--- src/rtl/frog_pkg.sv ---
// Shared types and widths for the frog game round sequencer.
package frog_pkg;

    typedef enum logic [2:0] {
        IDLE,
        PLAY,
        WIN_FLASH,
        LOSS_FLASH,
        GAME_OVER
    } state_t;

    localparam int SCORE_LIMIT = 99;
    localparam int LIVES_W     = 2;
    localparam int SCORE_W     = 7;
    localparam int LEVEL_W     = 3;
    localparam int PERIOD_W    = 5;

endpackage

--- src/rtl/frog_round_ctrl_flash_timer.sv ---
// Loadable down-counter that holds at zero; zero flag marks the last flash cycle.
module flash_timer #(
    parameter int FLASH_CYCLES = 8
) (
    input  logic clk,
    input  logic reset,
    input  logic load,
    output logic zero
);

    localparam int W = (FLASH_CYCLES > 1) ? $clog2(FLASH_CYCLES) : 1;
    localparam logic [W-1:0] LOAD_VAL = W'(FLASH_CYCLES - 1);

    logic [W-1:0] count;

    always_ff @(posedge clk) begin
        if (reset) begin
            count <= '0;
        end else if (load) begin
            count <= LOAD_VAL;
        end else if (count != '0) begin
            count <= count - W'(1);
        end
    end

    assign zero = (count == '0);

endmodule

--- src/rtl/frog_round_ctrl.sv ---
// Round sequencer: lives, score, level and car period for the 16x16 frog game.
// Optional FROG_HISCORE_EN adds a hiscore output latched on entry to GAME_OVER.
module frog_round_ctrl
    import frog_pkg::*;
#(
    parameter int LIVES        = 3,
    parameter int FLASH_CYCLES = 8,
    parameter int MAX_LEVEL    = 7,
    parameter int BASE_PERIOD  = 24,
    parameter int PERIOD_STEP  = 2
) (
    input  logic                clk,
    input  logic                reset,
    input  logic                start,
    input  logic                won,
    input  logic                lost,
    output logic                respawn,
    output logic                freeze,
    output logic                flash,
    output logic                win_flash,
    output logic                game_over,
    output logic [LIVES_W-1:0]  lives,
    output logic [SCORE_W-1:0]  score,
    output logic [LEVEL_W-1:0]  level,
    output logic [PERIOD_W-1:0] car_period
`ifdef FROG_HISCORE_EN
    ,
    output logic [SCORE_W-1:0]  hiscore
`endif
);

    localparam logic [LIVES_W-1:0]  LIVES_INIT = LIVES_W'(LIVES);
    localparam logic [SCORE_W-1:0]  SCORE_MAX  = SCORE_W'(SCORE_LIMIT);
    localparam logic [LEVEL_W-1:0]  LEVEL_MAX  = LEVEL_W'(MAX_LEVEL);
    localparam logic [PERIOD_W-1:0] PERIOD_0   = PERIOD_W'(BASE_PERIOD);
    localparam logic [PERIOD_W-1:0] PERIOD_D   = PERIOD_W'(PERIOD_STEP);

    state_t               state, state_nx;
    logic [LIVES_W-1:0]   lives_nx;
    logic [SCORE_W-1:0]   score_nx;
    logic [LEVEL_W-1:0]   level_nx;
    logic [PERIOD_W-1:0]  period_nx;
    logic                 respawn_nx;
    logic                 timer_load;
    logic                 timer_zero;

    flash_timer #(
        .FLASH_CYCLES(FLASH_CYCLES)
    ) u_flash_timer (
        .clk   (clk),
        .reset (reset),
        .load  (timer_load),
        .zero  (timer_zero)
    );

    always_comb begin
        state_nx   = state;
        lives_nx   = lives;
        score_nx   = score;
        level_nx   = level;
        respawn_nx = 1'b0;
        timer_load = 1'b0;
        case (state)
            IDLE, GAME_OVER: begin
                if (start) begin
                    state_nx   = PLAY;
                    lives_nx   = LIVES_INIT;
                    score_nx   = '0;
                    level_nx   = '0;
                    respawn_nx = 1'b1;
                end
            end
            PLAY: begin
                // lost takes priority so a simultaneous won never scores
                if (lost) begin
                    state_nx   = LOSS_FLASH;
                    timer_load = 1'b1;
                    if (lives != '0) lives_nx = lives - LIVES_W'(1);
                end else if (won) begin
                    state_nx   = WIN_FLASH;
                    timer_load = 1'b1;
                    if (score < SCORE_MAX) score_nx = score + SCORE_W'(1);
                    if (level < LEVEL_MAX) level_nx = level + LEVEL_W'(1);
                end
            end
            WIN_FLASH: begin
                if (timer_zero) begin
                    state_nx   = PLAY;
                    respawn_nx = 1'b1;
                end
            end
            LOSS_FLASH: begin
                if (timer_zero) begin
                    if (lives == '0) begin
                        state_nx = GAME_OVER;
                    end else begin
                        state_nx   = PLAY;
                        respawn_nx = 1'b1;
                    end
                end
            end
            default: state_nx = IDLE;
        endcase
    end

    assign period_nx = PERIOD_0 - PERIOD_D * PERIOD_W'(level_nx);

    always_ff @(posedge clk) begin
        if (reset) begin
            state      <= IDLE;
            lives      <= LIVES_INIT;
            score      <= '0;
            level      <= '0;
            car_period <= PERIOD_0;
            respawn    <= 1'b0;
            freeze     <= 1'b1;
            flash      <= 1'b0;
            win_flash  <= 1'b0;
            game_over  <= 1'b0;
        end else begin
            state      <= state_nx;
            lives      <= lives_nx;
            score      <= score_nx;
            level      <= level_nx;
            car_period <= period_nx;
            respawn    <= respawn_nx;
            freeze     <= (state_nx != PLAY);
            flash      <= (state_nx == WIN_FLASH) || (state_nx == LOSS_FLASH);
            win_flash  <= (state_nx == WIN_FLASH);
            game_over  <= (state_nx == GAME_OVER);
        end
    end

`ifdef FROG_HISCORE_EN
    always_ff @(posedge clk) begin
        if (reset) begin
            hiscore <= '0;
        end else if (state_nx == GAME_OVER && state != GAME_OVER && score > hiscore) begin
            hiscore <= score;
        end
    end
`endif

endmodule

--- config.mk ---
export PLATFORM = asap7
export DESIGN_NAME = frog_round_ctrl
export DESIGN_NICKNAME = d
export VERILOG_FILES = /design/src/rtl/frog_pkg.sv /design/src/rtl/frog_round_ctrl_flash_timer.sv /design/src/rtl/frog_round_ctrl.sv
export SDC_FILE = /design/constraint.sdc
export NUM_CORES = 1
export LEC_CHECK = 0
export ABC_CLOCK_PERIOD_IN_PS = 250
export BUFFER_PORTS_ARGS = -buffer_cell BUFx4_ASAP7_75t_R
export CAP_MARGIN = 30
export CELL_PAD_IN_SITES_DETAIL_PLACEMENT = 0
export CELL_PAD_IN_SITES_GLOBAL_PLACEMENT = 1
export CORE_MARGIN = 1
export CORE_UTILIZATION = 42
export CORNER = TC
export DETAILED_ROUTE_END_ITERATION = 7
export PLACE_DENSITY_LB_ADDON = 0.12
export RECOVER_POWER = 100
export REMOVE_ABC_BUFFERS = 1
export SYNTH_ARGS = -nofsm -noshare
export SYNTH_HDL_FRONTEND = slang
export SYNTH_HIERARCHICAL = 1
export SYNTH_MINIMUM_KEEP_SIZE = 0
export SYNTH_SLANG_ARGS = --single-unit
--- constraint.sdc ---
# times in ps, capacitances in fF
create_clock -name clk -period 250 [get_ports clk]
set_input_delay 50 -clock clk [delete_from_list [all_inputs] [get_ports clk]]
set_output_delay 50 -clock clk [all_outputs]
set_load 1 [all_outputs]
Yosys cells after proc, flatten, opt, wreduce, memory -nomap -nowiden
Cells that the tools add are included.
- add/subtract/negate cells: 5
- magnitude comparators: 2
- equal/unequal tests: 14
- mux-type cells: 31
- reduce and logical (&&, ||, !) cells: 11
- operator list (cell ; count):
    3-bit 2-to-1 mux ; 12
    7-bit 2-to-1 mux ; 4
    7-bit case mux with 2 select lines ; 1
    3-bit by 2-bit == test with 1-bit output (second input constant) ; 4
    2-bit != test (second input constant) ; 6
    3-bit case mux with 4 select lines ; 1
    7-bit by 1-bit adder with 7-bit output (second input constant) ; 1
    7-bit less-than comparator (second input constant) ; 1
    1-bit 2-to-1 mux ; 7
    3-bit == test (second input constant) ; 2
    3-bit logical NOT ; 2
    2-bit 2-to-1 mux ; 3
    3-bit case mux with 2 select lines ; 1
    2-bit nonzero test ; 3
    5-bit AND reduction ; 1
    5-bit by 4-bit subtractor with 5-bit output (first input constant) ; 1
    2-bit case mux with 2 select lines ; 1
    4-bit AND reduction ; 1
    3-bit by 1-bit adder with 3-bit output (second input constant) ; 1
    3-bit by 1-bit == test with 1-bit output (second input constant) ; 1
    3-bit less-than comparator (second input constant) ; 1
    3-bit by 1-bit != test with 1-bit output (second input constant) ; 1
    1-bit case mux with 3 select lines ; 1
    3-bit nonzero test ; 1
    5 further kinds ; 5
- flip-flop bits (word level): 28
- input port bits: 5
- output and inout bits: 22
- logic and storage cells: 74

Depth between registers and ports, before layout
Gate-level depths: netlist of the first run.
- word-level depth: 6
- depth in mapped cells: 6
- depth with buffers taken out: 6

By module
The synthesis of the first run kept the hierarchy.
- modules (own cells, without submodules) (module ; instances ; cells each ; area each (µm²)):
    frog_round_ctrl ; 1 ; 135 ; 16.534
    flash_timer ; 1 ; 14 ; 1.822

Least setup slack after synthesis of the first run
No wires, ideal clock.
- path type: register to register
- start: reg state[0]
- end: reg score[0]
- library setup time: 17.8 ps
- data arrival time: 208.1 ps
- slack: 24.1 ps
- cell stages (with the launch flop): 7
- buffers on the path: 2
- cell sequence: DFFHQNx1 -> BUFx3 -> AND3x1 -> BUFx3 -> OA22x2 -> AND3x1 -> OA21x2
- longest elaborated chain between the ends: 4
- elaborated cells between the ends (all ways): 11
- those cells by class: 6 x eq/ne; 1 x mux; 4 x reduce/logical
- RTL lines (item ; line ; RTL):
    from (decl) ; frog_round_ctrl.sv:38 ; state_t state, state_nx;
    from (signal assigned) ; frog_round_ctrl.sv:121 ; state <= state_nx;
    3-bit == test / 3-bit logical NOT (equally long branches) ; frog_round_ctrl.sv:63 ; case (state)
    2-bit OR reduction ; frog_round_ctrl.sv:63 ;
    2-bit != test (no source line) / 2-bit nonzero test (equally long branches) ; - ;
    5-bit AND reduction (no source line) ; - ;
    to (signal assigned) ; frog_round_ctrl.sv:123 ; score <= score_nx;
    to (decl) ; frog_round_ctrl.sv:23 ; output logic [SCORE_W-1:0] score,
Parallel ways exist; a longest one is shown, timed or not.
A chain may end at the register's enable or synchronous reset.

==> flow_metrics.env, run 1 <==
export IMPL_status="finished, final reports clean"
export IMPL_grt_pass1_wl_um=578
export IMPL_avgRoutedWirePerCell_um=1.457
export IMPL_die_area_um2=74.13
export IMPL_start_util_pct=43.35
export IMPL_fp_coreArea_um2=42.34
export IMPL_grt_overflow_total=0
export IMPL_nets=192
export IMPL_drv_cap=0
export IMPL_reg2reg_depth=6
export IMPL_vias=1354
export IMPL_cts_max_level=1
export IMPL_fin_util_pct=54.68
export IMPL_cp_arrival_ps=193
export IMPL_drt_pass1_iter_count=2
export IMPL_critPathMaxFanout=4
export IMPL_cts_made_buffers=3
export IMPL_worstPathRequired_ps=200
export IMPL_holdCritStartpoint="reset"
export IMPL_ios=27
export IMPL_placed_cells=225
export IMPL_placementRows=24
export IMPL_tightestPinTransition_ps=76.06
export IMPL_setup_worst_path_end_class="output pin"
export IMPL_synth_cells=149
export IMPL_syn_area_um2=18.36
export IMPL_hpwlAfterDp_um=266.6
export IMPL_crit_chain="BUFx3, INVx2, BUFx4"
export IMPL_ant_nets=0
export IMPL_fin_crit_ps=243.2
export IMPL_hp_class="in2reg"
export IMPL_worstSetupStartpointType="register"
export IMPL_seq_area_frac_synth_pct=38.13
export IMPL_wl_um=341
export IMPL_hold_path_depth=2
export IMPL_drive_gt1_share_pct=39.25
export IMPL_peakVddDrop_mv=2.532
export IMPL_clkSlewWorstSetupHoldPaths_ps=43
export IMPL_clk_latency_ps=50
export IMPL_critPathSlowestCell="DFFHQNx1"
export IMPL_clk_path_buf_depth=2
export IMPL_grt_pass1_vias=1349
export IMPL_via_per_inst=5.786
export IMPL_maxSlewHeadroom_pct=76.23
export IMPL_synth_distinct_cells=33
export IMPL_slowest_delay_ps=75
export IMPL_post_cts_resized=0
export IMPL_holdWs_ps=21.55
export IMPL_ys_warn_count=33
export IMPL_grt_max_degree=15
export IMPL_drt_initial_drc_count=20
export IMPL_rr_endpoint="score[5]$_SDFFE_PP0P_"
export IMPL_power_w=0.0002444
export IMPL_hold_path_endpoint="u_flash_timer/count[2]$_SDFFE_PP0P_"
export IMPL_area_growth_syn_to_layout_pct=26.13
export IMPL_hold_viol_final=0
export IMPL_rsz0062_at_grt="true"
export IMPL_setup_violations=0
export IMPL_period_share_pct=97.29
export IMPL_max_freq_ghz=4.111
export IMPL_fp_dieH_um=8.610
export IMPL_drc=0
export IMPL_synth_seq_cells=24
export IMPL_ctsRootBufferMaster="BUFx2"
export IMPL_finalWorstSetupSlack_ps=6.770
export IMPL_dp_slack_ps=10.82
export IMPL_n_antenna_cell=0
export IMPL_cts_tree="done"
export IMPL_drv_slew=0
export IMPL_powerDensity_mw_per_mm2=10550
export IMPL_clock_sinks=24
export IMPL_die_w_um=8.610
export IMPL_crit_type="reg2out"
export IMPL_p_leak_nw=23.20
export IMPL_r2r_start="state[2]$_SDFF_PP0_"
export IMPL_place_gp_congestion=0.4835
export IMPL_reg2reg_slack_ps=7
export IMPL_grt_use_total_pct=5.962
export IMPL_port_buffers=25
export IMPL_final_cells=234
export IMPL_finalClockSkew_ps=4.632
export IMPL_avgSynthCellArea_um2=0.1232
==> worst max path at each step <==
stage,slack [ps],start,end
after global placement,13,lost,score[2]$_SDFFE_PP0P_
final,7,state[1]$_SDFF_PP0_,flash
after floorplan,-3,state[0]$_SDFF_PP0_,score[0]$_SDFFE_PP0P_
after CTS,2,state[2]$_SDFF_PP0_,game_over
after global routing,-0.4,state[1]$_SDFF_PP0_,flash
after detailed placement,11,lost,score[0]$_SDFFE_PP0P_
==> cell usage in the layout (no fill, tap or decap), drive strengths merged <==
| master | synthesis | final |
|---|---|---|
| BUF | 7 | 43 |
| INV | 29 | 30 |
| DFFHQN | 24 | 24 |
| AO21 | 12 | 12 |
| AND3 | 11 | 11 |
| AND2 | 8 | 8 |
| NOR2 | 8 | 8 |
| OR4 | 7 | 7 |
| OAI21 | 6 | 6 |
| OR3 | 6 | 6 |
| OA21 | 5 | 5 |
| AOI21 | 4 | 4 |
| NAND2 | 4 | 4 |
| OA211 | 3 | 3 |
| AO32 | 2 | 2 |
| OR2 | 2 | 2 |
| AOI211 | 2 | 2 |
| XNOR2 | 2 | 2 |
| AND5 | 1 | 1 |
| AO31 | 1 | 1 |
| AOI221 | 1 | 1 |
| AND4 | 1 | 1 |
| OA22 | 1 | 1 |
| AO22 | 1 | 1 |
| TIELO | 1 | 1 |
==> through the flow <==
| stage | area, um^2 | setup TNS (ps) |
|---|---|---|
| 6_report | 23.15 | 0 |
| 5_1_grt | 23.15 | -0.3683 |
| 4_1_cts | 23.05 | 0 |
| 3_5_place_dp | 22.50 | 0 |
| 3_3_place_gp | 22.50 | 0 |
| 2_1_floorplan | 17.67 | -10.27 |
==> synth_stat cells (all sizes together) <==
cell	number	area share, %
AOI21	4	2.5
AO22	1	0.79
OR4	7	4.2
AO31	1	1.3
AND5	1	0.64
NAND2	4	2.2
DFFHQN	24	38
AND3	11	5.3
OR2	2	0.95
TIELO	1	0.24
XNOR2	2	1.9
OAI21	6	3.8
OA22	1	0.79
BUF	7	3.7
AOI211	2	1.9
AND2	8	4.1
AO21	12	5.7
AOI221	1	1.1
OR3	6	2.9
NOR2	8	4.1
AO32	2	1.3
OA21	5	2.8
AND4	1	0.56
INV	29	7.1
OA211	3	1.9
==> where the power goes <==
| group | internal [W] | switching, W |
|---|---|---|
| Clock | 0.0000142 | 0.0000364 |
| Combinational | 0.0000325 | 0.0000328 |
| Sequential | 0.000122 | 0.00000596 |
==> timing repair <==
item | in CTS | in global routing
pin swaps | 0 | 0
setup endpoints to repair | 1 | 3
setup buffers | 3 | 2
cloned | 0 | 0
hold buffers | 0 | 0
==> critical path, delay by kind of cell (launching register included) <==
family	cells	cell delay (ps)
buf+inv	3	68
flops	1	75
==> kinds of logic (layout without fill, tap and decap cells) <==
kind of cell	Yosys count	after routing	share of synthesized area (%)
buffers and inverters	36	73	10.80
DFF	24	24	38.13
AOI/OAI and AO/OA	38	38	23.91
other	1	1	0.2383
xor gates and xnor gates	2	2	1.906
and+or+nand+nor	48	48	25.02
==> layer usage <==
layer	vias up	routed length [um]	track usage [%]
M7	-	0	0
M6	0	0	0
M5	0	12	2.356
M4	16	19	1.536
M3	56	164	12.11
M2	716	144	12.85
M1	566	-	-
==> state kept, by name (all words and copies together), names as in the netlist <==
register,count
level,3
lives,2
score,7
u_flash_timer/count,3
respawn,1
win_flash,1
freeze,1
state,3
car_period,3
==> final cells by class <==
cell class | count | area, um^2
timing repair buffer | 40 | 3.805
multi-input combinational | 88 | 9.317
tie | 1 | 0.04374
sequential | 24 | 6.998
tap | 48 | 1.400
inverter | 29 | 1.298
fill | 230 | 19.19
clock buffer | 3 | 0.2187
clock inverter | 1 | 0.07290
Note: power is estimated with default switching activity, not from simulation.
==> inputs of run 2 (changes only) <==
--- a/config.mk
+++ b/config.mk
@@ -19,6 +19,4 @@
 export REMOVE_ABC_BUFFERS = 1
 export SYNTH_ARGS = -nofsm -noshare
 export SYNTH_HDL_FRONTEND = slang
-export SYNTH_HIERARCHICAL = 1
-export SYNTH_MINIMUM_KEEP_SIZE = 0
 export SYNTH_SLANG_ARGS = --single-unit
==> flow_metrics.env, run 2 <==
export IMPL_yosys_area_top_type="DFFHQNx1"
export IMPL_multi_input_area_um2=9.244
export IMPL_finalClockSkew_ps=4.242
export IMPL_final_common_cell="INVx1"
export IMPL_cts_max_level=1
export IMPL_ctsRootBufferMaster="BUFx2"
export IMPL_fp_dieH_um=8.589
export IMPL_synth_ff_type="DFFHQNx1"
export IMPL_n_antenna_cell=0
export IMPL_peakVddDrop_mv=2.245
export IMPL_grt_max_degree=18
export IMPL_yosysMostFrequentCell="INVx1"
export IMPL_synth_cells=148
export IMPL_clock_sinks=24
export IMPL_power_net_switching_w=0.00007033
export IMPL_switching_share_pct=29.90
export IMPL_reg2reg_slack_ps=8
export IMPL_fin_util_pct=54.20
export IMPL_grt_overflow_total=0
export IMPL_vias=1364
export IMPL_area_growth_syn_to_layout_pct=25.82
export IMPL_ff_latch_area_um2=7.028
export IMPL_regMostFlops="score"
export IMPL_avgRoutedWirePerCell_um=1.528
export IMPL_holdCritStartpoint="reset"
export IMPL_slowest_delay_ps=69
export IMPL_p_leak_nw=22.56
export IMPL_placementRows=24
export IMPL_tightestPinTransition_ps=73.65
export IMPL_drv_cap=0
export IMPL_synth_top_area_share_pct=38.37
export IMPL_syn_area_um2=18.24
export IMPL_drive_gt1_share_pct=36.46
export IMPL_synth_comb_area_leader="simple AND/OR/NAND/NOR gates"
export IMPL_period_share_pct=96.90
export IMPL_layout_common_cells="INVx1, BUFx4, DFFHQNx1"
export IMPL_clk_path_buf_depth=2
export IMPL_ys_warn_count=1
export IMPL_synth_xor_area_share_pct=0.8793
export IMPL_yosys_top_cells_area="DFFHQNx1, INVx1, NAND2x1"
export IMPL_fp_coreArea_um2=42.34
export IMPL_avgSynthCellArea_um2=0.1232
export IMPL_comb_power_share_pct=26.2
export IMPL_drt_initial_drc_count=19
export IMPL_nets=188
export IMPL_largest_register_ffs=7
export IMPL_holdWs_ps=29.78
export IMPL_dp_slack_ps=6.435
export IMPL_status="finished, final reports clean"
export IMPL_hp_class="in2reg"
export IMPL_powerDensity_mw_per_mm2=10250
export IMPL_grt_use_total_pct=6.150
export IMPL_grt_pass1_wl_um=601
export IMPL_synth_compound_area_share_pct=21.18
export IMPL_worstSetupStartpointType="register"
export IMPL_setup_worst_path_start="state[1]$_SDFF_PP0_"
export IMPL_ios=27
export IMPL_die_w_um=8.589
export IMPL_setup_violations=0
export IMPL_grt_pass1_vias=1349
export IMPL_yosys_top_cells_count="INVx1, DFFHQNx1, NAND2x1"
export IMPL_port_buffers=25
export IMPL_rsz0062_at_grt="false"
export IMPL_maxSlewHeadroom_pct=76.98
export IMPL_drv_slew=0
export IMPL_via_per_inst=5.956
export IMPL_crit_chain="BUFx6f, AND5x1, AOI221x1, XNOR2x2, AND2x2"
export IMPL_synth_seq_cells=24
export IMPL_hold_viol_final=0
export IMPL_ant_nets=0
export IMPL_max_freq_ghz=4.128
export IMPL_cp_arrival_ps=284
export IMPL_worstPathRequired_ps=292
export IMPL_final_cells=229
export IMPL_power_frac_seq_pct=54.8
export IMPL_critPathMaxFanout=6
export IMPL_drt_pass1_iter_count=4
export IMPL_die_area_um2=73.77
export IMPL_clkPwrFrac_pct=19.0
export IMPL_wl_um=350
export IMPL_start_util_pct=43.08
export IMPL_seq_area_frac_synth_pct=38.37
export IMPL_synth_simple_gate_area_share_pct=28.62
export IMPL_drc=0
export IMPL_finalWorstSetupSlack_ps=7.754
export IMPL_crit_type="reg2reg"
export IMPL_synth_fa_ha_area_share_pct=0
export IMPL_place_gp_congestion=0.5124
export IMPL_critPathSlowestCell="DFFHQNx2"
export IMPL_n_fill_cell=258
export IMPL_ys_async_sr_fraction_pct=0
export IMPL_fin_crit_ps=242.2
export IMPL_cts_made_buffers=3
export IMPL_clkSlewWorstSetupHoldPaths_ps=39
export IMPL_r2r_start="state[1]$_SDFF_PP0_"
export IMPL_synth_distinct_cells=33
export IMPL_placed_cells=225
export IMPL_setup_worst_path_end_class="register"
export IMPL_cts_tree="done"
export IMPL_clk_latency_ps=48
export IMPL_intPower_w=0.0001649
export IMPL_hpwlAfterDp_um=281.7
-- run 2: cell types whose count changed after synthesis, moves of 3 or more --
cell | before | now
OR4x1 | 3 | 6
BUFx2 | 3 | 7
AO21x1 | 12 | 9
OAI21x1 | 6 | 2
NAND2x1 | 3 | 10
AND3x1 | 10 | 7
AND2x2 | 7 | 2
-- run 2: per-stage QoR --
step	cell area [um^2]	TNS [ps]	total power, W
floorplan	17.58	-17.02	0.0001718
global placement	22.64	0	0.0001953
detailed placement	22.64	0	0.0001959
CTS	23.02	0	0.0002383
global route	22.95	0	0.0002432
finish	22.95	0	0.0002352
-- run 2: path summary, 6_finish.rpt --
path	end	cells past startpoint
worst min register to register	score[6]$_SDFFE_PP0P_	1
worst min-delay path	state[2]$_SDFF_PP0_	2
worst max register to register	score[1]$_SDFFE_PP0P_	5
worst max-delay path	score[1]$_SDFFE_PP0P_	5
-- run 2: power by group through the flow --
stage / combinational, W / sequential, W / clock, W
after floorplan: 0.0000362 / 0.000136 / 0
after global placement: 0.0000609 / 0.000134 / 0
after detailed placement: 0.0000613 / 0.000135 / 0
after CTS: 0.0000632 / 0.000129 / 0.0000462
after global routing: 0.0000651 / 0.000129 / 0.0000489
final: 0.0000616 / 0.000129 / 0.0000447
-- run 2: cells by family after synthesis --
group / after synthesis
AOI/OAI and AO/OA: 33
xor gates and xnor gates: 1
buffers and inverters: 36
DFF: 24
other: 1
and+or+nand+nor: 53
-- run 2: worst max-delay path: cells and delay by family (launching register included) --
kind / cells / cell delay (ps)
buffers and inverters: 1 / 23
AO/OA/AOI/OAI: 1 / 34
XOR/XNOR: 1 / 37
flip-flops: 1 / 69
AND/OR/NAND/NOR: 2 / 71
-- run 2: cell type report --
type / count / share of cell area, %
clock buffer: 3 / 0.9530
timing repair buffer: 38 / 16.26
multi-input combinational: 87 / 40.28
tap: 48 / 6.099
inverter: 28 / 5.591
sequential: 24 / 30.62
tie: 1 / 0.1906
-- run 2: repair_timing --
action	CTS	global route
setup buffers	1	0
hold buffers	0	0
setup endpoints to repair	1	1
resized for setup	1	1
-- run 2: layer usage --
metal | vias up | GRT usage [%] | wire, um
M1 | 566 | - | -
M2 | 715 | 13.53 | 140
M3 | 68 | 12.11 | 171
M4 | 15 | 1.755 | 24
M5 | 0 | 2.356 | 13
M6 | 0 | 0 | 0
M7 | - | 0 | 0
==> inputs of run 3 (changes only) <==
--- a/config.mk
+++ b/config.mk
@@ -5,7 +5,7 @@
 export SDC_FILE = /design/constraint.sdc
 export NUM_CORES = 1
 export LEC_CHECK = 0
-export ABC_CLOCK_PERIOD_IN_PS = 250
+export ABC_CLOCK_PERIOD_IN_PS = 260
 export BUFFER_PORTS_ARGS = -buffer_cell BUFx4_ASAP7_75t_R
 export CAP_MARGIN = 30
 export CELL_PAD_IN_SITES_DETAIL_PLACEMENT = 0
==> constraint.sdc (replaced) <==
# times in ps, capacitances in fF
create_clock -name clk -period 260 [get_ports clk]
set_input_delay 52 -clock clk [delete_from_list [all_inputs] [get_ports clk]]
set_output_delay 52 -clock clk [all_outputs]
set_load 1 [all_outputs]
==> flow_metrics.env, run 3 (synthesis gave the netlist of run 2 again) <==
export IMPL_wl_um=330
export IMPL_n_antenna_cell=0
export IMPL_max_freq_ghz=4.086
export IMPL_multi_input_area_um2=9.185
export IMPL_intPower_w=0.0001629
export IMPL_finalSetupTns_ps=0
export IMPL_powerDensity_mw_per_mm2=10290
export IMPL_critPathTopFamily="flip-flops"
export IMPL_hpwlAfterDp_um=262
export IMPL_grt_overflow_total=0
export IMPL_ff_latch_area_um2=7.013
export IMPL_ctsRootBufferMaster="BUFx2"
export IMPL_layout_common_cells="INVx1, BUFx4, DFFHQNx1"
export IMPL_rsz0062_at_grt="false"
export IMPL_critPathMaxFanout=7
export IMPL_worstSetupStartpointType="register"
export IMPL_grt_max_degree=18
export IMPL_switching_share_pct=29.73
export IMPL_holdWs_ps=29.79
export IMPL_tightestPinTransition_ps=74.56
export IMPL_power_frac_seq_pct=53.6
export IMPL_final_cells=225
export IMPL_cts_tree="done"
export IMPL_cts_made_buffers=3
export IMPL_finalClockSkew_ps=3.878
export IMPL_worstPathRequired_ps=208
export IMPL_placed_cells=218
export IMPL_critPathSlowestCell="DFFHQNx2"
export IMPL_hold_viol_final=0
export IMPL_via_per_inst=5.991
export IMPL_comb_power_share_pct=24.0
export IMPL_critPathBufInv=2
export IMPL_p_leak_nw=21.59
export IMPL_power_net_switching_w=0.00006894
export IMPL_clkPwrFrac_pct=22.4
export IMPL_ctsHoldBuffers=0
export IMPL_clk_latency_ps=49
export IMPL_hp_class="in2reg"
export IMPL_area_growth_syn_to_layout_pct=23.50
export IMPL_die_w_um=8.589
export IMPL_final_common_cell="INVx1"
export IMPL_drv_cap=0
export IMPL_clk_path_buf_depth=2
export IMPL_status="finished, final reports clean"
export IMPL_drt_initial_drc_count=19
export IMPL_period_share_pct=94.12
export IMPL_crit_chain="INVx2, BUFx4"
export IMPL_avgRoutedWirePerCell_um=1.467
export IMPL_die_area_um2=73.77
export IMPL_fin_crit_ps=244.7
export IMPL_drt_pass1_iter_count=4
export IMPL_drive_gt1_share_pct=34.46
export IMPL_ios=27
export IMPL_grt_pass1_vias=1244
export IMPL_grt_pass1_wl_um=560
export IMPL_fp_coreArea_um2=42.34
export IMPL_cp_arrival_ps=193
export IMPL_n_fill_cell=242
export IMPL_clock_sinks=24
export IMPL_fp_dieH_um=8.589
export IMPL_regMostFlops="score"
export IMPL_drv_slew=0
export IMPL_start_util_pct=43.08
export IMPL_maxSlewHeadroom_pct=76.70
export IMPL_largest_register_ffs=7
export IMPL_crit_type="reg2out"
export IMPL_ant_nets=0
export IMPL_peakVddDrop_mv=2.044
export IMPL_drc=0
export IMPL_vias=1348
export IMPL_port_buffers=25
export IMPL_placementRows=24
export IMPL_place_gp_congestion=0.4957
export IMPL_setup_violations=0
export IMPL_setup_worst_path_end_class="output pin"
export IMPL_grt_use_total_pct=5.765
export IMPL_clkSlewWorstSetupHoldPaths_ps=40
export IMPL_cts_max_level=1
export IMPL_slowest_delay_ps=82
export IMPL_nets=183
==> run 3: cell count changes in the layout (fill, tap and decap cells not counted), sizes merged <==
| cell | delta |
|---|---|
| BUF | -4 |
==> run 3: layer usage <==
layer,GRT usage (%),vias to the layer above,wire length (um)
M7,0,-,0
M6,0,0,0
M5,2.414,0,11
M4,2.084,16,24
M3,10.89,60,154
M2,12.66,715,140
M1,-,557,-
==> run 3: area by class of cell <==
class	instances	area share [%]
Multi-Input combinational cell	87	40.78
Sequential cell	24	31.13
Timing Repair Buffer	33	14.50
Tap cell	48	6.214
Inverter	28	5.696
Clock buffer	4	1.489
Tie cell	1	0.1942
==> run 3: power by group through the flow <==
stage | Combinational, W | Clock (W) | Sequential, W
detailed placement | 0.0000548 | 0 | 0.000129
global route | 0.0000588 | 0.0000564 | 0.000125
floorplan | 0.0000348 | 0 | 0.000130
finish | 0.0000557 | 0.0000520 | 0.000124
global placement | 0.0000549 | 0 | 0.000129
CTS | 0.0000550 | 0.0000535 | 0.000125
==> run 3: repair_timing <==
item | 4_1_cts | 5_1_grt
setup buffers | 0 | 3
gates cloned | 0 | 0
resized for setup | 1 | 0
endpoints found under the setup margin | 1 | 1
==> run 3: through the flow <==
step / setup slack (ps) / util [%] / total power [W] / cell area [um^2]
floorplan: -0.3151 / - / 0.0001652 / 17.58
global placement: 14.53 / 52.03 / 0.0001842 / 22.03
detailed placement: 10.62 / 52.03 / 0.0001843 / 22.03
CTS: 7.893 / 52.86 / 0.0002330 / 22.38
global route: 5.340 / 53.20 / 0.0002400 / 22.53
finish: 15.29 / 53.20 / 0.0002319 / 22.53
==> run 3: final timing paths <==
| path | from | cells after the start | slack, ps | endpoint |
|---|---|---|---|---|
| max | state[1]$_SDFF_PP0_ | 2 | 15 | flash |
| min | reset | 2 | 30 | state[2]$_SDFF_PP0_ |
| max reg2reg | score[1]$_SDFFE_PP0P_ | 5 | 17 | score[5]$_SDFFE_PP0P_ |
| min reg2reg | score[6]$_SDFFE_PP0P_ | 1 | 58 | score[6]$_SDFFE_PP0P_ |
